[src/rtl/wisard_classify_ctrl.sv]
`timescale 1ns/1ps
`default_nettype none
// ============================================================================
// Module   : wisard_classify_ctrl
// Purpose  : Sequences one WiSARD sample through the N_RAMS tuple lookups of
//            every discriminator, accumulates per-class hit counts, scans the
//            scores for the maximum and hands the winning class downstream.
// Ports    : clk, rst_n (synchronous, active-low)
//            s_valid/s_sop/s_ready   - upstream tuple beat stream
//            ram_rd_en/ram_index     - RAM lookup strobe and RAM select
//            hit_vec                 - per-class hit, one cycle after lookup
//            out_valid/out_ready     - result handshake
//            out_class/out_score     - winning class id and its score
//            out_tie (optional)      - winner was tied by a higher class id
// Options  : WISARD_TIE_FLAG_EN adds the out_tie output.
// Revision : 1.0 - initial release
// ============================================================================
module wisard_classify_ctrl #(
  parameter int INDEX_WIDTH = 5,
  parameter int N_RAMS      = 27,
  parameter int N_CLASSES   = 10,
  parameter int CLASS_WIDTH = 4,
  parameter int SCORE_WIDTH = 5
) (
  input  logic                   clk,
  input  logic                   rst_n,
  input  logic                   s_valid,
  input  logic                   s_sop,
  output logic                   s_ready,
  output logic                   ram_rd_en,
  output logic [INDEX_WIDTH-1:0] ram_index,
  input  logic [N_CLASSES-1:0]   hit_vec,
  output logic                   out_valid,
  input  logic                   out_ready,
  output logic [CLASS_WIDTH-1:0] out_class,
  output logic [SCORE_WIDTH-1:0] out_score
`ifdef WISARD_TIE_FLAG_EN
  ,
  output logic                   out_tie
`endif
);

  localparam logic [INDEX_WIDTH-1:0] LAST_IDX   = INDEX_WIDTH'(N_RAMS - 1);
  localparam logic [CLASS_WIDTH-1:0] LAST_CLASS = CLASS_WIDTH'(N_CLASSES - 1);
  localparam logic [SCORE_WIDTH-1:0] SCORE_MAX  = {SCORE_WIDTH{1'b1}};

  typedef enum logic [1:0] {
    ST_ACCUM = 2'd0,
    ST_DRAIN = 2'd1,
    ST_SCAN  = 2'd2,
    ST_OUT   = 2'd3
  } state_t;

  state_t                                   state_q, state_d;
  logic [INDEX_WIDTH-1:0]                   index_q, index_d;
  logic [N_CLASSES-1:0][SCORE_WIDTH-1:0]    scores_q, scores_d;
  logic                                     hit_pend_q, hit_pend_d;
  logic                                     clr_pend_q, clr_pend_d;
  logic [CLASS_WIDTH-1:0]                   ptr_q, ptr_d;
  logic [SCORE_WIDTH-1:0]                   best_score_q, best_score_d;
  logic [CLASS_WIDTH-1:0]                   best_class_q, best_class_d;
  logic                                     out_valid_q, out_valid_d;
  logic [CLASS_WIDTH-1:0]                   out_class_q, out_class_d;
  logic [SCORE_WIDTH-1:0]                   out_score_q, out_score_d;
`ifdef WISARD_TIE_FLAG_EN
  logic                                     tie_q, tie_d;
  logic                                     out_tie_q, out_tie_d;
`endif

  // Captured score for each class: the pending hit added to either the held
  // score or zero (first beat of a frame), saturating at the top code.
  logic [N_CLASSES-1:0][SCORE_WIDTH-1:0]    w_capt;

  generate
    for (genvar c = 0; c < N_CLASSES; c++) begin : g_score
      logic [SCORE_WIDTH-1:0] w_base;
      assign w_base    = clr_pend_q ? '0 : scores_q[c];
      assign w_capt[c] = (w_base == SCORE_MAX) ? w_base
                                               : w_base + SCORE_WIDTH'(hit_vec[c]);
    end
  endgenerate

  // A start-of-packet beat always maps to RAM 0, restarting the frame.
  assign s_ready   = (state_q == ST_ACCUM);
  assign ram_rd_en = s_valid & s_ready;
  assign ram_index = s_sop ? '0 : index_q;

  assign out_valid = out_valid_q;
  assign out_class = out_class_q;
  assign out_score = out_score_q;
`ifdef WISARD_TIE_FLAG_EN
  assign out_tie   = out_tie_q;
`endif

  always_comb begin
    state_d      = state_q;
    index_d      = index_q;
    scores_d     = scores_q;
    hit_pend_d   = 1'b0;
    clr_pend_d   = clr_pend_q;
    ptr_d        = ptr_q;
    best_score_d = best_score_q;
    best_class_d = best_class_q;
    out_valid_d  = out_valid_q;
    out_class_d  = out_class_q;
    out_score_d  = out_score_q;
`ifdef WISARD_TIE_FLAG_EN
    tie_d        = tie_q;
    out_tie_d    = out_tie_q;
`endif

    // RAM data arrives the cycle after the lookup, independent of state;
    // this is what lets DRAIN pick up the final beat's hits.
    if (hit_pend_q) begin
      scores_d = w_capt;
    end

    case (state_q)
      ST_ACCUM: begin
        if (ram_rd_en) begin
          hit_pend_d = 1'b1;
          clr_pend_d = s_sop;
          if (ram_index == LAST_IDX) begin
            index_d = '0;
            state_d = ST_DRAIN;
          end else begin
            index_d = ram_index + INDEX_WIDTH'(1);
          end
        end
      end

      ST_DRAIN: begin
        state_d      = ST_SCAN;
        ptr_d        = '0;
        best_score_d = '0;
        best_class_d = '0;
`ifdef WISARD_TIE_FLAG_EN
        tie_d        = 1'b0;
`endif
      end

      ST_SCAN: begin
        // Strict compare: on equal scores the lower class id stays the winner.
        if (scores_q[ptr_q] > best_score_q) begin
          best_score_d = scores_q[ptr_q];
          best_class_d = ptr_q;
`ifdef WISARD_TIE_FLAG_EN
          tie_d        = 1'b0;
        end else if ((scores_q[ptr_q] == best_score_q) && (best_score_q != '0)) begin
          tie_d        = 1'b1;
`endif
        end
        if (ptr_q == LAST_CLASS) begin
          out_valid_d = 1'b1;
          out_class_d = best_class_d;
          out_score_d = best_score_d;
`ifdef WISARD_TIE_FLAG_EN
          out_tie_d   = tie_d;
`endif
          state_d     = ST_OUT;
        end else begin
          ptr_d = ptr_q + CLASS_WIDTH'(1);
        end
      end

      ST_OUT: begin
        if (out_ready) begin
          out_valid_d = 1'b0;
          scores_d    = '0;
          state_d     = ST_ACCUM;
        end
      end

      default: state_d = ST_ACCUM;
    endcase
  end

  always_ff @(posedge clk) begin
    if (!rst_n) begin
      state_q      <= ST_ACCUM;
      index_q      <= '0;
      scores_q     <= '0;
      hit_pend_q   <= 1'b0;
      clr_pend_q   <= 1'b0;
      ptr_q        <= '0;
      best_score_q <= '0;
      best_class_q <= '0;
      out_valid_q  <= 1'b0;
      out_class_q  <= '0;
      out_score_q  <= '0;
`ifdef WISARD_TIE_FLAG_EN
      tie_q        <= 1'b0;
      out_tie_q    <= 1'b0;
`endif
    end else begin
      state_q      <= state_d;
      index_q      <= index_d;
      scores_q     <= scores_d;
      hit_pend_q   <= hit_pend_d;
      clr_pend_q   <= clr_pend_d;
      ptr_q        <= ptr_d;
      best_score_q <= best_score_d;
      best_class_q <= best_class_d;
      out_valid_q  <= out_valid_d;
      out_class_q  <= out_class_d;
      out_score_q  <= out_score_d;
`ifdef WISARD_TIE_FLAG_EN
      tie_q        <= tie_d;
      out_tie_q    <= out_tie_d;
`endif
    end
  end

endmodule
`default_nettype wire

[config.mk]
export PLATFORM = asap7
export DESIGN_NAME = wisard_classify_ctrl
export DESIGN_NICKNAME = d
export VERILOG_FILES = /design/src/rtl/wisard_classify_ctrl.sv
export SDC_FILE = /design/constraint.sdc
export NUM_CORES = 1
export LEC_CHECK = 0
export BUFFER_PORTS_ARGS = -buffer_cell BUFx2_ASAP7_75t_R
export CORE_UTILIZATION = 55
export CORNER = WC
export CTS_BUF_LIST = BUFx4_ASAP7_75t_R
export CTS_CLUSTER_SIZE = 20
export DETAILED_ROUTE_END_ITERATION = 10
export HOLD_SLACK_MARGIN = 3.0
export PLACE_DENSITY = 0.75
export SLEW_MARGIN = 40
export SYNTH_ARGS = -nofsm -noshare
export SYNTH_HDL_FRONTEND = slang
export SYNTH_SLANG_ARGS = --single-unit
[constraint.sdc]
# times in ps, capacitances in fF
create_clock -name clk -period 1101 [get_ports clk]
set_input_delay 220.2 -clock clk [delete_from_list [all_inputs] [get_ports clk]]
set_output_delay 220.2 -clock clk [all_outputs]
set_load 2 [all_outputs]
[asap7_excerpts/config.mk]
# From asap7/config.mk (excerpt)
# The design's config.mk overrides what is set with ?=.
export DONT_USE_CELLS          = *x1p*_ASAP7* *xp*_ASAP7*
export DONT_USE_CELLS          += SDF* ICG*
export MIN_ROUTING_LAYER       ?= M2
export MIN_CLK_ROUTING_LAYER   ?= M4
export MAX_ROUTING_LAYER       ?= M7
[asap7_excerpts/tech.lef]
# From asap7/lef/asap7_tech_1x_201209.lef (excerpt)
LAYER M1
  TYPE ROUTING ;
  DIRECTION VERTICAL ;
  PITCH 0.036 ;
  WIDTH 0.018 ;
END M1
LAYER M2
  TYPE ROUTING ;
  DIRECTION HORIZONTAL ;
  WIDTH 0.018 ;
  PITCH 0.045 0.036 ;
END M2
LAYER M3
  TYPE ROUTING ;
  DIRECTION VERTICAL ;
  PITCH 0.036 ;
  WIDTH 0.018 ;
END M3
LAYER M4
  TYPE ROUTING ;
  DIRECTION HORIZONTAL ;
  PITCH 0.048 ;
  WIDTH 0.024 ;
END M4
LAYER M5
  TYPE ROUTING ;
  DIRECTION VERTICAL ;
  PITCH 0.048 ;
  WIDTH 0.024 ;
END M5
LAYER M6
  TYPE ROUTING ;
  DIRECTION HORIZONTAL ;
  PITCH 0.064 ;
  WIDTH 0.032 ;
END M6
LAYER M7
  TYPE ROUTING ;
  DIRECTION VERTICAL ;
  PITCH 0.064 ;
  WIDTH 0.032 ;
  TYPE ROUTING ;
  DIRECTION VERTICAL ;
END M7
# From asap7/lef/asap7sc7p5t_28_R_1x_220121a.lef (excerpt)
SITE asap7sc7p5t
  CLASS CORE ;
  SIZE 0.054 BY 0.270 ;
END asap7sc7p5t
[asap7_excerpts/setRC.tcl]
# From asap7/setRC.tcl (excerpt)
# Resistance in kohm and capacitance in fF, per um of wire. Final timing uses extracted values instead.
set_layer_rc -layer M2 -resistance 4.62311E-02 -capacitance 1.84542E-01
set_layer_rc -layer M3 -resistance 3.63251E-02 -capacitance 1.53955E-01
set_layer_rc -layer M4 -resistance 2.03083E-02 -capacitance 1.89434E-01
set_layer_rc -layer M5 -resistance 1.93005E-02 -capacitance 1.71593E-01
set_layer_rc -layer M6 -resistance 1.18619E-02 -capacitance 1.76146E-01
set_layer_rc -layer M7 -resistance 1.25311E-02 -capacitance 1.47030E-01
set_wire_rc -signal -resistance 3.23151E-02 -capacitance 1.73323E-01
set_wire_rc -clock -resistance 5.13971E-02 -capacitance 1.44549E-01
[asap7_excerpts/cells.lib]
/* Excerpt of the cell library that the flow read, with its values unchanged. It holds, for a
   selection of cell families, the type with the most total area after synthesis (run 1). Some cells
   of the worst setup path after synthesis (run 1) are included. Some of that path's arcs have their
   delay table, in full. All files have the units and conditions of the first. Other cells,
   attributes and tables are omitted. */
/* asap7/lib/NLDM/asap7sc7p5t_AO_RVT_SS_nldm_211120.lib.gz */
library (asap7sc7p5t_AO_RVT_SS_nldm_211120) {
  delay_model : table_lookup;
  capacitive_load_unit (1,ff);
  leakage_power_unit : "1pW";
  time_unit : "1ps";
  voltage_unit : "1V";
  input_threshold_pct_fall : 50;
  input_threshold_pct_rise : 50;
  nom_temperature : 100;
  nom_voltage : 0.63;
  output_threshold_pct_fall : 50;
  output_threshold_pct_rise : 50;
  slew_lower_threshold_pct_fall : 10;
  slew_lower_threshold_pct_rise : 10;
  slew_upper_threshold_pct_fall : 90;
  slew_upper_threshold_pct_rise : 90;
  operating_conditions (PVT_0P63V_100C) {
    process : 1;
    temperature : 100;
    voltage : 0.63;
  }
  cell (AO21x1_ASAP7_75t_R) {
    area : 0.08748;
    leakage_power () {
      value : 1595.57;
    }
    pin (Y) {
      direction : output;
      function : "(A1 * A2) + (B)";
    }
    pin (A1) {
      direction : input;
      capacitance : 0.514506;
    }
    pin (A2) {
      direction : input;
      capacitance : 0.528252;
    }
    pin (B) {
      direction : input;
      capacitance : 0.529141;
    }
  }
}
/* asap7/lib/NLDM/asap7sc7p5t_OA_RVT_SS_nldm_211120.lib.gz */
library (asap7sc7p5t_OA_RVT_SS_nldm_211120) {
  lu_table_template (delay_template_7x7_x1) {
    variable_1 : input_net_transition;
    variable_2 : total_output_net_capacitance;
  }
  cell (OA211x2_ASAP7_75t_R) {
    area : 0.11664;
    leakage_power () {
      value : 2244.72;
    }
    pin (Y) {
      direction : output;
      function : "(A1 * B * C) + (A2 * B * C)";
    }
    pin (A1) {
      direction : input;
      capacitance : 0.452518;
    }
    pin (A2) {
      direction : input;
      capacitance : 0.481403;
    }
    pin (B) {
      direction : input;
      capacitance : 0.364942;
    }
    pin (C) {
      direction : input;
      capacitance : 0.375156;
    }
  }
  cell (OA21x2_ASAP7_75t_R) {
    area : 0.10206;
    pin (Y) {
      direction : output;
      function : "(A1 * B) + (A2 * B)";
      timing () {
        related_pin : "A2";
        timing_sense : positive_unate;
        timing_type : combinational;
        cell_fall (delay_template_7x7_x1) {
          index_1 ("5, 10, 20, 40, 80, 160, 320");
          index_2 ("1.44, 2.88, 5.76, 11.52, 23.04, 46.08, 92.16");
          values ( \
            "36.3542, 41.6425, 50.3107, 65.4492, 93.8916, 149.887, 261.491", \
            "37.5115, 42.8057, 51.4947, 66.6282, 95.089, 151.069, 262.691", \
            "40.2472, 45.5464, 54.2292, 69.3836, 97.8438, 153.856, 265.462", \
            "46.4492, 51.7218, 60.1648, 75.3019, 103.77, 159.76, 271.35", \
            "56.8295, 62.3002, 71.2346, 86.4536, 114.849, 170.728, 282.341", \
            "70.5312, 76.339, 85.5369, 101.148, 129.934, 185.633, 297.183", \
            "88.6394, 95.0506, 104.884, 120.912, 149.792, 206.081, 318.103" \
          );
        }
      }
    }
    pin (A1) {
      direction : input;
      capacitance : 0.513005;
    }
    pin (A2) {
      direction : input;
      capacitance : 0.542924;
    }
    pin (B) {
      direction : input;
      capacitance : 0.531608;
    }
  }
}
/* asap7/lib/NLDM/asap7sc7p5t_SEQ_RVT_SS_nldm_220123.lib */
library (asap7sc7p5t_SEQ_RVT_SS_nldm_220123) {
  lu_table_template (delay_template_7x7) {
    variable_1 : input_net_transition;
    variable_2 : total_output_net_capacitance;
  }
  cell (DFFHQNx1_ASAP7_75t_R) {
    area : 0.2916;
    leakage_power () {
      value : 3148.24;
    }
    pin (QN) {
      direction : output;
      function : "IQN";
      timing () {
        related_pin : "CLK";
        timing_sense : non_unate;
        timing_type : rising_edge;
        cell_fall (delay_template_7x7) {
          index_1 ("5, 10, 20, 40, 80, 160, 320");
          index_2 ("0.72, 1.44, 2.88, 5.76, 11.52, 23.04, 46.08");
          values ( \
            "68.9433, 77.2515, 90.3294, 109.369, 140.568, 197.644, 309.42", \
            "70.7562, 79.0601, 92.1511, 111.196, 142.39, 199.458, 311.233", \
            "74.375, 82.6789, 95.7604, 114.813, 145.952, 203.077, 314.854", \
            "81.2066, 89.5065, 102.591, 121.647, 152.842, 209.916, 321.694", \
            "91.8459, 100.137, 113.216, 132.27, 163.476, 220.554, 332.333", \
            "106.723, 115.02, 128.135, 147.19, 178.431, 235.508, 347.295", \
            "127.73, 135.986, 149.019, 168.13, 199.333, 256.593, 368.331" \
          );
        }
      }
    }
    pin (CLK) {
      direction : input;
      capacitance : 0.446638;
    }
    pin (D) {
      direction : input;
      capacitance : 0.524726;
    }
    ff (IQN,IQNN) {
      clocked_on : "CLK";
      next_state : "!D";
    }
  }
}
/* asap7/lib/NLDM/asap7sc7p5t_SIMPLE_RVT_SS_nldm_211120.lib.gz */
library (asap7sc7p5t_SIMPLE_RVT_SS_nldm_211120) {
  lu_table_template (delay_template_7x7_x1) {
    variable_1 : input_net_transition;
    variable_2 : total_output_net_capacitance;
  }
  cell (OR3x1_ASAP7_75t_R) {
    area : 0.08748;
    leakage_power () {
      value : 1201.74;
    }
    pin (Y) {
      direction : output;
      function : "(A) + (B) + (C)";
      timing () {
        related_pin : "C";
        timing_sense : positive_unate;
        timing_type : combinational;
        cell_fall (delay_template_7x7_x1) {
          index_1 ("5, 10, 20, 40, 80, 160, 320");
          index_2 ("0.72, 1.44, 2.88, 5.76, 11.52, 23.04, 46.08");
          values ( \
            "43.1336, 48.6578, 57.6897, 73.1781, 101.795, 157.706, 269.092", \
            "44.2832, 49.8127, 58.8612, 74.3498, 102.966, 158.86, 270.26", \
            "46.2898, 51.8108, 60.8392, 76.32, 104.954, 160.882, 272.265", \
            "49.9615, 55.4759, 64.4735, 79.9924, 108.598, 164.506, 275.89", \
            "55.8616, 61.5917, 70.8082, 86.4769, 115.17, 171.063, 282.463", \
            "63.9555, 70.0792, 79.7669, 95.8531, 124.937, 181.136, 292.48", \
            "75.9836, 82.5547, 92.858, 109.67, 139.301, 195.703, 307.468" \
          );
        }
      }
    }
    pin (A) {
      direction : input;
      capacitance : 0.549179;
    }
    pin (B) {
      direction : input;
      capacitance : 0.510903;
    }
    pin (C) {
      direction : input;
      capacitance : 0.511424;
    }
  }
}
Word-level counts from Yosys, hierarchy flattened
Index checks and enable logic that the tools add are counted.
{"block": "op_classes", "add_sub_neg": 12, "magnitude_cmp": 2, "n_eq_ne": 20, "mux": 42, "n_bitwise": 1, "reduce_logical": 9}
{"cell": "$mux W50", "count": 3}
{"cell": "$mux W5", "count": 24}
{"cell": "$eq A5 B5 Y1 const B", "count": 11}
{"cell": "$add A5 B1 Y5", "count": 10}
{"cell": "$bmux W5 S4", "count": 1}
{"cell": "$pmux W4 S2", "count": 2}
{"cell": "$pmux W5 S2", "count": 1}
{"cell": "$mux W2", "count": 4}
{"cell": "$mux W4", "count": 2}
{"cell": "$pmux W2 S4", "count": 1}
{"cell": "$reduce_and A2 Y1", "count": 4}
{"cell": "$ne A2 B2 Y1 const B", "count": 3}
{"cell": "$add A5 B1 Y5 const B", "count": 1}
{"cell": "$gt A5 B5 Y1", "count": 1}
{"cell": "$lt A4 B5 Y1 const B", "count": 1}
{"cell": "$add A4 B1 Y4 const B", "count": 1}
{"cell": "$eq A2 B2 Y1 const B", "count": 2}
{"cell": "$eq A4 B4 Y1 const B", "count": 1}
{"cell": "$ne A2 B1 Y1 const B", "count": 2}
{"cell": "$reduce_and A4 Y1", "count": 1}
{"cell": "$reduce_bool A2 Y1", "count": 2}
{"cell": "$mux W1", "count": 3}
{"cell": "$reduce_and A3 Y1", "count": 1}
{"cell": "$eq A2 B1 Y1 const B", "count": 1}
{"cell": "3 further kinds", "count": 3}
{"block": "totals", "reg_bits": 82, "input_bits": 15, "output_inout_bits": 17, "wordCells": 106}

Depth between registers and ports, before layout
Gate-level depths: netlist (run 1).
{"block": "logic_depth", "word_depth": 6, "mapped_depth": 12, "mapped_depth_nobuf": 8}

Least setup slack after synthesis (run 1)
OpenSTA, ideal clock, no wires.
{"block": "synth_timing", "kind": "register to register", "from": "register ptr_q[0]", "to": "register best_class_q[0]", "setup_ps": 29.9, "arrival_time_ps": 523.3, "required_ps": 1071.1, "slack_ps": 547.8, "path_stages_with_launch": 12, "path_buffers": 4, "synth_period_minus_slack_ps": 553.2, "path_cell_list": "DFFHQNx1 > BUFx6f > BUFx12f > OA211x2 > OR3x1 > AO33x2 > OA21x2 > AO32x1 > BUFx6f > NOR2x1 > BUFx2 > AO221x1"}
{"block": "synth_via", "elab_chain_len": 5}
{"element": "start, declared", "line": "59", "rtl": "logic [CLASS_WIDTH-1:0] ptr_q, ptr_d;"}
{"element": "start signal, assigned", "line": "201", "rtl": "ptr_q <= ptr_d;"}
{"element": "$bmux W5 S4", "line": "144", "rtl": "if (scores_q[ptr_q] > best_score_q) begin"}
{"element": "$mux W5 (implied by the code)", "line": "144"}
{"element": "$gt A5 B5 Y1", "line": "144"}
{"element": "$mux W4 (*)", "line": "144"}
{"element": "$pmux W4 S2 (*)", "line": "118", "rtl": "case (state_q)"}
{"element": "end signal, assigned", "line": "203", "rtl": "best_class_q <= best_class_d;"}
{"element": "end, declared", "line": "61", "rtl": "logic [CLASS_WIDTH-1:0] best_class_q, best_class_d;"}
Mark *: on every way between the ends. The rest lies on a longest branch, timed or not. The select of a mux whose other input is x is not followed.
A chain may end at the register's enable or synchronous reset.

Final worst setup path (run 1)
{"block": "layout_timing", "from": "register ptr_q[0]", "to": "register best_score_q[2]"}
{"block": "layout_via", "elab_chain_len": 5}
{"element": "$bmux W5 S4 (*)", "line": "144, 145"}
{"element": "$mux W5 (implied by the code) (*)", "line": "144, 145"}
{"element": "$gt A5 B5 Y1", "line": "144"}
{"element": "$mux W5 (*)", "line": "144"}
{"element": "$pmux W5 S2 (*)", "line": "118"}
{"element": "end signal, assigned", "line": "202", "rtl": "best_score_q <= best_score_d;"}
{"element": "end, declared", "line": "60", "rtl": "logic [SCORE_WIDTH-1:0] best_score_q, best_score_d;"}
Marked as above.

The excerpt's cells in the synthesized netlist (run 1)
{"cell": "DFFHQNx1", "count": 82, "area_um2": 23.911}
{"cell": "OA211x2", "count": 38, "area_um2": 4.432}
{"cell": "AO21x1", "count": 48, "area_um2": 4.199}
{"cell": "OR3x1", "count": 46, "area_um2": 4.024}
{"cell": "OA21x2", "count": 25, "area_um2": 2.552}
{"cell": "other types (30)", "count": 381, "area_um2": 34.788}
{"cell": "all cells", "count": 620, "area_um2": 73.906}

Worst setup path after synthesis (run 1), arc by arc
OpenSTA, ideal clock, no wires.
{"block": "synth_path_start", "kind": "register to register", "launch_clock_arrival_ps": 0.0}
{"cell": "DFFHQNx1", "pins": "CLK -> QN", "edges": "rise -> fall", "input_transition_ps": 0.0, "load_fF": 1.12, "cell_delay_ps": 71.7}
{"cell": "BUFx6f", "pins": "A -> Y", "edges": "fall -> fall", "input_transition_ps": 35.8, "load_fF": 7.12, "cell_delay_ps": 39.0}
{"cell": "BUFx12f", "pins": "A -> Y", "edges": "fall -> fall", "input_transition_ps": 19.7, "load_fF": 5.33, "cell_delay_ps": 28.7}
{"cell": "OA211x2", "pins": "A2 -> Y", "edges": "fall -> fall", "input_transition_ps": 12.4, "load_fF": 0.51, "cell_delay_ps": 46.7}
{"cell": "OR3x1", "pins": "C -> Y", "edges": "fall -> fall", "input_transition_ps": 19.7, "load_fF": 0.39, "cell_delay_ps": 43.7}
{"cell": "AO33x2", "pins": "A2 -> Y", "edges": "fall -> fall", "input_transition_ps": 15.6, "load_fF": 2.31, "cell_delay_ps": 67.1}
{"cell": "OA21x2", "pins": "A2 -> Y", "edges": "fall -> fall", "input_transition_ps": 29.4, "load_fF": 0.43, "cell_delay_ps": 39.4}
{"cell": "AO32x1", "pins": "A3 -> Y", "edges": "fall -> fall", "input_transition_ps": 13.2, "load_fF": 1.12, "cell_delay_ps": 49.7}
{"cell": "BUFx6f", "pins": "A -> Y", "edges": "fall -> fall", "input_transition_ps": 22.6, "load_fF": 6.01, "cell_delay_ps": 33.3}
{"cell": "NOR2x1", "pins": "B -> Y", "edges": "fall -> rise", "input_transition_ps": 17.5, "load_fF": 1.41, "cell_delay_ps": 20.3}
{"cell": "BUFx2", "pins": "A -> Y", "edges": "rise -> rise", "input_transition_ps": 29.2, "load_fF": 4.51, "cell_delay_ps": 43.8}
{"cell": "AO221x1", "pins": "B2 -> Y", "edges": "rise -> rise", "input_transition_ps": 37.8, "load_fF": 0.52, "cell_delay_ps": 39.9}
{"block": "synth_capture", "arrival_time_ps": 523.3, "required_ps": 1071.1, "slack_ps": 547.8}

==> results.cfg, run 1 <==
[place]
gp_congestion = 0.588
postPlaceCellArea_um2 = 74.4
hpwl_mm = 1.01
port_buffers = 31

[final_layout]
nets = 630
diodes = 0
drive_gt1_share_pct = 29.7
design_area_um2 = 76.3
fillers = 686
syn_to_final_growth_pct = 3.29

[clocking]
clkLatencyLatePin_ps = 95
holdBufCountCts = 0
cts_sinks = 82
htree_levels = 3
post_cts_resized = 0
post_cts.repair.setup_buffers = 0
cts_tree = built
cts_buffers = 9
ctsLongestPathBuffers = 2
root_buffer = BUFx4
clkTransAtPathRegs_ps = 37

[worst_setup_path]
required_ps = 1175
worst-endpoint-arrival_ps = 827
crit_path_end_kind = flip-flop
cp-start-kind = flip-flop
worstPathMaxFanout = 35
critPathKind = flip-flop to flip-flop

[logic_synthesis]
ys_ff_latch = 82
ys_seq_area_share_pct = 32.4
synthFlopType = DFFHQNx1
netlist_top_cells_area = DFFHQNx1 32%, OA211x2 6.0%, AO21x1 5.7%
yosysWarnings = 1
synthTopCellsByCount = 82 x DFFHQNx1, 67 x INVx1, 49 x BUFx2
yosys.area.top_type = DFFHQNx1
syn_avg_cell_area_um2 = 0.119
synthCells = 620
synth.top_cell.area_share_pct = 32.4
synth.distinct_cells = 35
synthesis.area_um2 = 73.9
syn-num-nets = 635
synthArstFlopShare_pct = 0
yosys.cell_count.top_type = DFFHQNx1

[job]
max_cap_viol_count = 0

[floorplanning]
rows = 42
die_h_um = 13.6
ioPinCount = 32
die_w_um = 13.6
fp.dieArea_um2 = 185
start_util_pct = 56.4
core-area_um2 = 131

[route]
wl_m2_um = 585
drc = 0
route.m4.wl_um = 112
drt_wl_total_mm = 1.41
dr.pass1.iters = 4
vias = 5440
m3_length_um = 678
avgRoutedWirePerCell_um = 2.01
antenna_left = 0
drt_iter0_drc = 143
dr.max_layer_used = M5
viasPerCell = 7.73

[timing]
hold_violations = 0
relSlewSlack_pct = 45.6
setup_violations = 0
worst_slew_pin_slew_ps = 174
max_freq_mhz = 1330
period_share_pct = 68.5
finalClockSkew_ps = 6.33
grt_setup_unrepaired = false
fin_crit_ps = 754
slew_viol_final = 0
fin_tns_setup_ps = 0

[outcome]
outcome = completed

[min_path]
hold_class = flip-flop to flip-flop

[power_and_ir_drop]
seqPwrFrac_pct = 58.2
p_sw_mw = 0.0326
p_int_mw = 0.0904
p_sw_share_pct = 26.3
combPwrFrac_pct = 11.2
cellLeakagePower_nw = 996
pwr-share-clk_pct = 30.6
pwr_density_cell_nw_per_um2 = 1620
max-vdd-ir-drop_mv = 0.682

[global_route]
grt_pass1_wl_mm = 2.32
grt_pass1_vias = 4934
grt_max_degree = 36
grt_usage_pct = 9.70
grt_overflow = 0
-- routing by layer --
layer,up-vias,global-route usage (%)
M1,2160,-
M2,2924,23.9
M4,40,2.07
M5,0,2.82
M6,0,0
M3,316,18.5
M7,-,0
-- sequential cells by signal (all words and copies together) (netlist names) --
signal / flops
out_valid: 1
best_class_q: 4
scores_q: 50
clr_pend_q: 1
ptr_q: 4
hit_pend_q: 1
out_class: 4
index_q: 5
state_q: 2
best_score_q: 5
out_score: 5
-- power groups by stage --
stage / registers, mW / clock network, mW / logic [mW]
6_report: 0.0721 / 0.0380 / 0.0139
5_1_grt: 0.0721 / 0.0409 / 0.0146
4_1_cts: 0.0721 / 0.0387 / 0.0135
3_5_place_dp: 0.0750 / 0 / 0.0134
3_3_place_gp: 0.0750 / 0 / 0.0133
2_1_floorplan: 0.0746 / 0 / 0.0126
-- final cells by class --
type                            count  area, um2  share of cell area, %
Clock inverter                      6      0.408                  0.535
Tap cell                           84       2.45                   3.21
Clock buffer                       10       1.02                   1.34
Sequential cell                    82       24.0                   31.4
Inverter                           68       3.00                   3.93
Timing Repair Buffer               38       2.96                   3.88
Multi-Input combinational cell    416       42.5                   55.7
-- critical path: stages (launching register included) --
cell and delay [ps]:
DFFHQNx3 180, INVx2 101, AO21x1 55, AOI22x1 18, AO33x2 77, OA21x2 42
AO32x1 102, NOR2x1 91, AO221x1 59
-- final timing paths --
check	slack, ps	end	from	cells after the start
setup / recovery	347	best_score_q[2]$_SDFFE_PN0P_	ptr_q[0]$_SDFFE_PN0P_	8
hold / removal	86	scores_q[9]$_SDFF_PN0_	scores_q[9]$_SDFF_PN0_	1
setup reg to reg	347	best_score_q[2]$_SDFFE_PN0P_	ptr_q[0]$_SDFFE_PN0P_	8
hold reg to reg	86	scores_q[9]$_SDFF_PN0_	scores_q[9]$_SDFF_PN0_	1
-- cell families after synthesis --
family                    after synthesis  share of synthesized area, %
and+or+nand+nor                       219                          26.6
AOI/OAI and AO/OA                     190                          29.4
buffers and inverters                 122                          10.1
DFF                                    82                          32.4
xor gates and xnor gates                7                          1.52
-- cells in the final DEF (no fill, tap or decap), drive strengths merged, types with 2 or more instances in the layout --
| cell | count |
|---|---|
| DFFHQN | 82 |
| NOR2 | 32 |
| OA21 | 25 |
| OR3 | 46 |
| AO221 | 13 |
| AOI22 | 7 |
| INV | 74 |
| AO22 | 7 |
| OAI21 | 20 |
| OAI22 | 2 |
| NAND2 | 30 |
| OA31 | 2 |
| OR4 | 14 |
| AND5 | 2 |
| AO32 | 5 |
| AO21 | 48 |
| AOI211 | 4 |
| OA211 | 38 |
| AND4 | 3 |
| AND3 | 35 |
| OR5 | 5 |
| AOI21 | 16 |
| AND2 | 39 |
| OR2 | 12 |
| XNOR2 | 6 |
| BUF | 48 |
-- stage by stage --
step	setup WS (ps)	hold slack, ps	power, mW	cells	utilization, %
floorplan	548	78.7	0.0872	620	-
global placement	365	83.8	0.0882	684	56.8
detailed placement	354	85.6	0.0884	684	56.8
CTS	349	85.6	0.124	700	57.9
global route	325	88.7	0.128	704	58.3
finish	347	86.0	0.124	704	58.3
Note: power is estimated with default switching activity, not from simulation.
==> run 2: changes to the inputs <==
--- a/config.mk
+++ b/config.mk
@@ -12,7 +12,7 @@
 export CTS_CLUSTER_SIZE = 20
 export DETAILED_ROUTE_END_ITERATION = 10
 export HOLD_SLACK_MARGIN = 3.0
-export PLACE_DENSITY = 0.75
+export PLACE_DENSITY = 0.78
 export SLEW_MARGIN = 40
 export SYNTH_ARGS = -nofsm -noshare
 export SYNTH_HDL_FRONTEND = slang
==> constraint.sdc (replaced) <==
# times in ps, capacitances in fF
create_clock -name clk -period 631 [get_ports clk]
set_input_delay 126.2 -clock clk [delete_from_list [all_inputs] [get_ports clk]]
set_output_delay 126.2 -clock clk [all_outputs]
set_load 2 [all_outputs]
==> run 2 against run 1 <==
  * Core utilization rose by 0.72 points
  * First-iteration DRC count down 13%
  * Sequential cell count unchanged
  * Die area unchanged
  * Wire length grew 1.7%
  * Clock power grew 77%
  * Total power rose by 76%
  * Register-to-register slack worse by 330 ps
  * Global-route usage grew 0.14 points
  * Combinational power rose by 78%
==> results.cfg, run 2 (synthesized netlist as in run 1, its figures left out) <==
[outcome]
outcome = completed

[clocking]
htree_levels = 3
holdBufCountCts = 0
cts_buffers = 9
clkLatencyLatePin_ps = 97
cts_sinks = 82
post_cts_resized = 0
root_buffer = BUFx4
post_cts.repair.setup_buffers = 0
ctsLongestPathBuffers = 2
cts_tree = built
clkTransAtPathRegs_ps = 38

[final_layout]
final_cell_mix = 80 x DFFHQNx1, 66 x INVx1, 47 x AO21x1, 46 x OR3x1, 39 x AND2x2
largest_register_ffs = 50
fin_util_pct = 59.0
fillers = 711
final_common_cell = DFFHQNx1
seqCellArea_um2 = 23.9
multiInputGateArea_um2 = 42.5
drive_gt1_share_pct = 30.7
syn_to_final_growth_pct = 4.58
diodes = 0
nets = 639
largest-register = scores_q
fin_cells = 713

[place]
hpwl_mm = 1.03
post-place-ws_ps = 26.8
port_buffers = 31
gp_congestion = 0.599
dp_cells = 691

[route]
avgRoutedWirePerCell_um = 2.02
vias = 5564
viasPerCell = 7.80
dr.pass1.iters = 4
antenna_left = 0
drt_wl_total_mm = 1.44
drt_iter0_drc = 124
drc = 0

[timing]
worst_slew_pin_slew_ps = 176
grt_setup_unrepaired = false
slew_viol_final = 0
setup_violations = 0
setup_ws_ps = 19.0
max_freq_mhz = 1630
relSlewSlack_pct = 44.9
period_share_pct = 97.0
holdWs_ps = 82.9
fin_tns_setup_ps = 0
finalClockSkew_ps = 7.50
fin_crit_ps = 612
hold_violations = 0

[worst_setup_path]
cp-start-kind = flip-flop
crit_path_end_kind = flip-flop
critPathKind = flip-flop to flip-flop
slowest_delay_ps = 100
required_ps = 706
path_cells = BUFx3 > NAND2x1 > OA211x2 > OR3x1 > AO33x2 > OA21x2 > AO32x1 > NOR2x1 > AO221x1
worst-endpoint-arrival_ps = 687
worstPathMaxFanout = 14
crit_path_top_delay_cell = DFFHQNx2

[floorplanning]
fp.dieArea_um2 = 185
die_h_um = 13.6
start_util_pct = 56.4
core-area_um2 = 131
rows = 42
die_w_um = 13.6
ioPinCount = 32

[global_route]
grt_pass1_vias = 5066
grt_usage_pct = 9.84
grt_overflow = 0
grt_pass1_wl_mm = 2.34
grt_max_degree = 35

[min_path]
hold_class = primary input to flip-flop

[power_and_ir_drop]
pwr_density_cell_nw_per_um2 = 2820
cellLeakagePower_nw = 1020
max-vdd-ir-drop_mv = 1.13

[job]
max_cap_viol_count = 0
run 2: changes by cell type in the layout (fill, tap and decap cells not counted):
cell and change:
BUFx6f +4, INVx5 -1, BUFx3 +1, INVx3 -1
DFFHQNx2 +1, INVx4 +2, BUFx2 +4, DFFHQNx3 -1
run 2: worst paths after layout:
path | from | end | slack [ps] | cells past startpoint
setup / recovery | ptr_q[0]$_SDFFE_PN0P_ | best_class_q[2]$_SDFFE_PN0P_ | 19 | 9
setup reg to reg | ptr_q[0]$_SDFFE_PN0P_ | best_class_q[2]$_SDFFE_PN0P_ | 19 | 9
hold reg to reg | scores_q[19]$_SDFF_PN0_ | scores_q[19]$_SDFF_PN0_ | 85 | 1
hold / removal | hit_vec[0] | scores_q[4]$_SDFF_PN0_ | 83 | 4
run 2: through the flow:
stage | total power, mW | area, um2
floorplan | 0.151 | 73.9
detailed placement | 0.154 | 75.1
global route | 0.223 | 77.3
global placement | 0.154 | 75.1
finish | 0.218 | 77.3
CTS | 0.217 | 76.5
run 2: power by group:
| part | internal, mW | total [mW] | switching (mW) |
|---|---|---|---|
| combinational | 0.0108 | 0.0248 | 0.0132 |
| clock | 0.0248 | 0.0673 | 0.0425 |
| sequential | 0.123 | 0.126 | 0.00265 |
run 2: final cells by class:
cell class / instances / area share [%]
Tap cell: 84 / 3.17
Multi-Input combinational cell: 416 / 55.0
Sequential cell: 82 / 31.0
Inverter: 68 / 3.89
Clock buffer: 10 / 1.32
Clock inverter: 6 / 0.528
Timing Repair Buffer: 47 / 5.07
run 2: per-layer routing:
layer	GRT usage [%]	wire length (um)	share of wire (%)	vias to the layer above
M6	0	0	0	0
M1	-	-	-	2178
M5	2.82	37	2.6	0
M2	22.7	559	39	2999
M4	3.25	149	10	45
M3	19.3	691	48	342
M7	0	0	0	-
run 2: worst max-delay path: cells and delay by family, from the launching register on:
family	cells	cell delay [ps]
buffers and inverters	1	53
AO/OA/AOI/OAI	5	300
flip-flops	1	100
AND/OR/NAND/NOR	3	136
==> run 3: changes to the inputs <==
--- a/config.mk
+++ b/config.mk
@@ -12,7 +12,7 @@
 export CTS_CLUSTER_SIZE = 20
 export DETAILED_ROUTE_END_ITERATION = 10
 export HOLD_SLACK_MARGIN = 3.0
-export PLACE_DENSITY = 0.78
+export PLACE_DENSITY = 0.75
 export SLEW_MARGIN = 40
 export SYNTH_ARGS = -nofsm -noshare
 export SYNTH_HDL_FRONTEND = slang
==> constraint.sdc (replaced) <==
# times in ps, capacitances in fF
create_clock -name clk -period 740 [get_ports clk]
set_input_delay 148 -clock clk [delete_from_list [all_inputs] [get_ports clk]]
set_output_delay 148 -clock clk [all_outputs]
set_load 2 [all_outputs]
==> run 3 against run 2 <==
  * Non-clock buffer count down 4
  * Die area unchanged
  * Clock power decreased by 16%
  * First-iteration DRC count is 23% higher
  * Largest power group unchanged
  * Highest routed layer unchanged
==> results.cfg, run 3 (synthesized netlist as in run 1, its figures left out) <==
[place]
port_buffers = 31
hpwl_mm = 1.01
gp_congestion = 0.581

[clocking]
cts_buffers = 9
post_cts.repair.setup_buffers = 0
htree_levels = 3
cts_sinks = 82
ctsLongestPathBuffers = 2
cts_tree = built
clkTransAtPathRegs_ps = 37
clkLatencyLatePin_ps = 98
root_buffer = BUFx4
holdBufCountCts = 0
post_cts_resized = 0

[timing]
hold_violations = 0
grt_setup_unrepaired = false
finalClockSkew_ps = 7.43
setup_violations = 0
relSlewSlack_pct = 49.1
max_freq_mhz = 1480
fin_crit_ps = 674
worst_slew_pin_slew_ps = 163
fin_tns_setup_ps = 0
slew_viol_final = 0
period_share_pct = 91.1

[final_layout]
final_cell_mix = 80 x DFFHQNx1, 66 x INVx1, 47 x AO21x1, 46 x OR3x1, 39 x AND2x2
nets = 635
syn_to_final_growth_pct = 4.04
largest-register = scores_q
largest_register_ffs = 50
final_common_cell = DFFHQNx1
diodes = 0
drive_gt1_share_pct = 30.2
fillers = 699

[global_route]
grt_usage_pct = 9.72
grt_overflow = 0
busiest_layer = M2
grt_pass1_vias = 4981
grt_max_degree = 35
use_m2_pct = 22.5
grt_pass1_wl_mm = 2.31
grtUsagem4_pct = 3.16
use_m3_pct = 19.3

[route]
drc = 0
wl_m2_um = 549
viasPerCell = 7.67
dr.pass1.iters = 4
antenna_left = 0
drt_wl_total_mm = 1.41
avgRoutedWirePerCell_um = 1.99
m3_length_um = 703
vias = 5439
route.m4.wl_um = 124
drt_iter0_drc = 152

[floorplanning]
core-area_um2 = 131
ioPinCount = 32
die_w_um = 13.6
fp.dieArea_um2 = 185
die_h_um = 13.6
start_util_pct = 56.4
rows = 42

[worst_setup_path]
endpoint = best_score_q[3]$_SDFFE_PN0P_
critPathLaunch = ptr_q[0]$_SDFFE_PN0P_
crit_path_top_delay_cell = DFFHQNx2
required_ps = 816
worst-endpoint-arrival_ps = 750
rrSetupSlack_ps = 66
r2r_start = ptr_q[0]$_SDFFE_PN0P_
path_depth = 9
critPathKind = flip-flop to flip-flop
slowest_delay_ps = 123
r2r_cells = 9
worstPathMaxFanout = 24
path_buf_inv = 1
cp-start-kind = flip-flop
crit_path_end_kind = flip-flop
critPathTopFamily = compound AO/OA/AOI/OAI gates
path_cells = BUFx6f > NAND2x1 > OA211x2 > OR3x1 > AO33x2 > OA21x2 > AO32x1 > NOR2x1 > AO221x1
reg2reg_to = best_score_q[3]$_SDFFE_PN0P_

[power_and_ir_drop]
pwr_density_cell_nw_per_um2 = 2410
max-vdd-ir-drop_mv = 1.19
p_total_mw = 0.185
cellLeakagePower_nw = 1010

[min_path]
hold_path_startpoint = scores_q[34]$_SDFF_PN0_
hold_class = flip-flop to flip-flop

[outcome]
outcome = completed

[job]
max_cap_viol_count = 0
run 3: changes by cell type in the layout (fill, tap and decap cells not counted):
cell,previous run,this run
BUFx2,37,35
BUFx3,4,3
BUFx4,10,11
BUFx6f,6,5
INVx2,6,7
INVx4,2,0
run 3: worst register-to-register path, stage by stage, from the launching register on:
cell      delay (ps)
DFFHQNx2         123
BUFx6f            57
NAND2x1           24
OA211x2           57
OR3x1             45
AO33x2            71
OA21x2            42
AO32x1            90
NOR2x1            85
AO221x1           59
run 3: per-layer routing:
metal  vias to the layer above  share of wire [%]
M4                          37                8.8
M5                           0                2.1
M1                        2170                  -
M2                        2927                 39
M3                         305                 50
M7                           -                  0
M6                           0                  0
run 3: through the flow:
stage	cells	hold WS [ps]	util, %	instance area (um2)	setup slack (ps)
floorplan	620	78.7	-	73.9	187
global placement	687	84.5	57.0	74.7	89.4
detailed placement	689	83.7	57.2	74.9	80.1
CTS	705	83.7	58.2	76.3	76.6
global route	709	86.0	58.7	76.9	50.3
finish	709	83.8	58.7	76.9	65.9
run 3: power breakdown:
part,switching [mW],internal (mW)
clock network,0.0345,0.0222
logic,0.0112,0.00905
registers,0.00223,0.105
total,0.0480,0.136
run 3: worst min path at each step:
stage / endpoint / slack (ps) / cells past startpoint
2_1_floorplan: scores_q[19]$_SDFF_PN0_ / 79 / 1
3_3_place_gp: scores_q[9]$_SDFF_PN0_ / 84 / 1
3_5_place_dp: scores_q[19]$_SDFF_PN0_ / 84 / 1
4_1_cts: scores_q[9]$_SDFF_PN0_ / 84 / 1
5_1_grt: scores_q[34]$_SDFF_PN0_ / 86 / 1
6_report: scores_q[34]$_SDFF_PN0_ / 84 / 1
run 3: area by class of cell:
| type | instances | area (um2) | area share (%) |
|---|---|---|---|
| clock inverters | 5 | 0.292 | 0.379 |
| clock buffers | 11 | 1.12 | 1.46 |
| inverters | 68 | 3.00 | 3.91 |
| repair buffers | 43 | 3.54 | 4.61 |
| multi-input cells | 416 | 42.5 | 55.3 |
| well taps | 84 | 2.45 | 3.19 |
| flip-flops and latches | 82 | 23.9 | 31.1 |
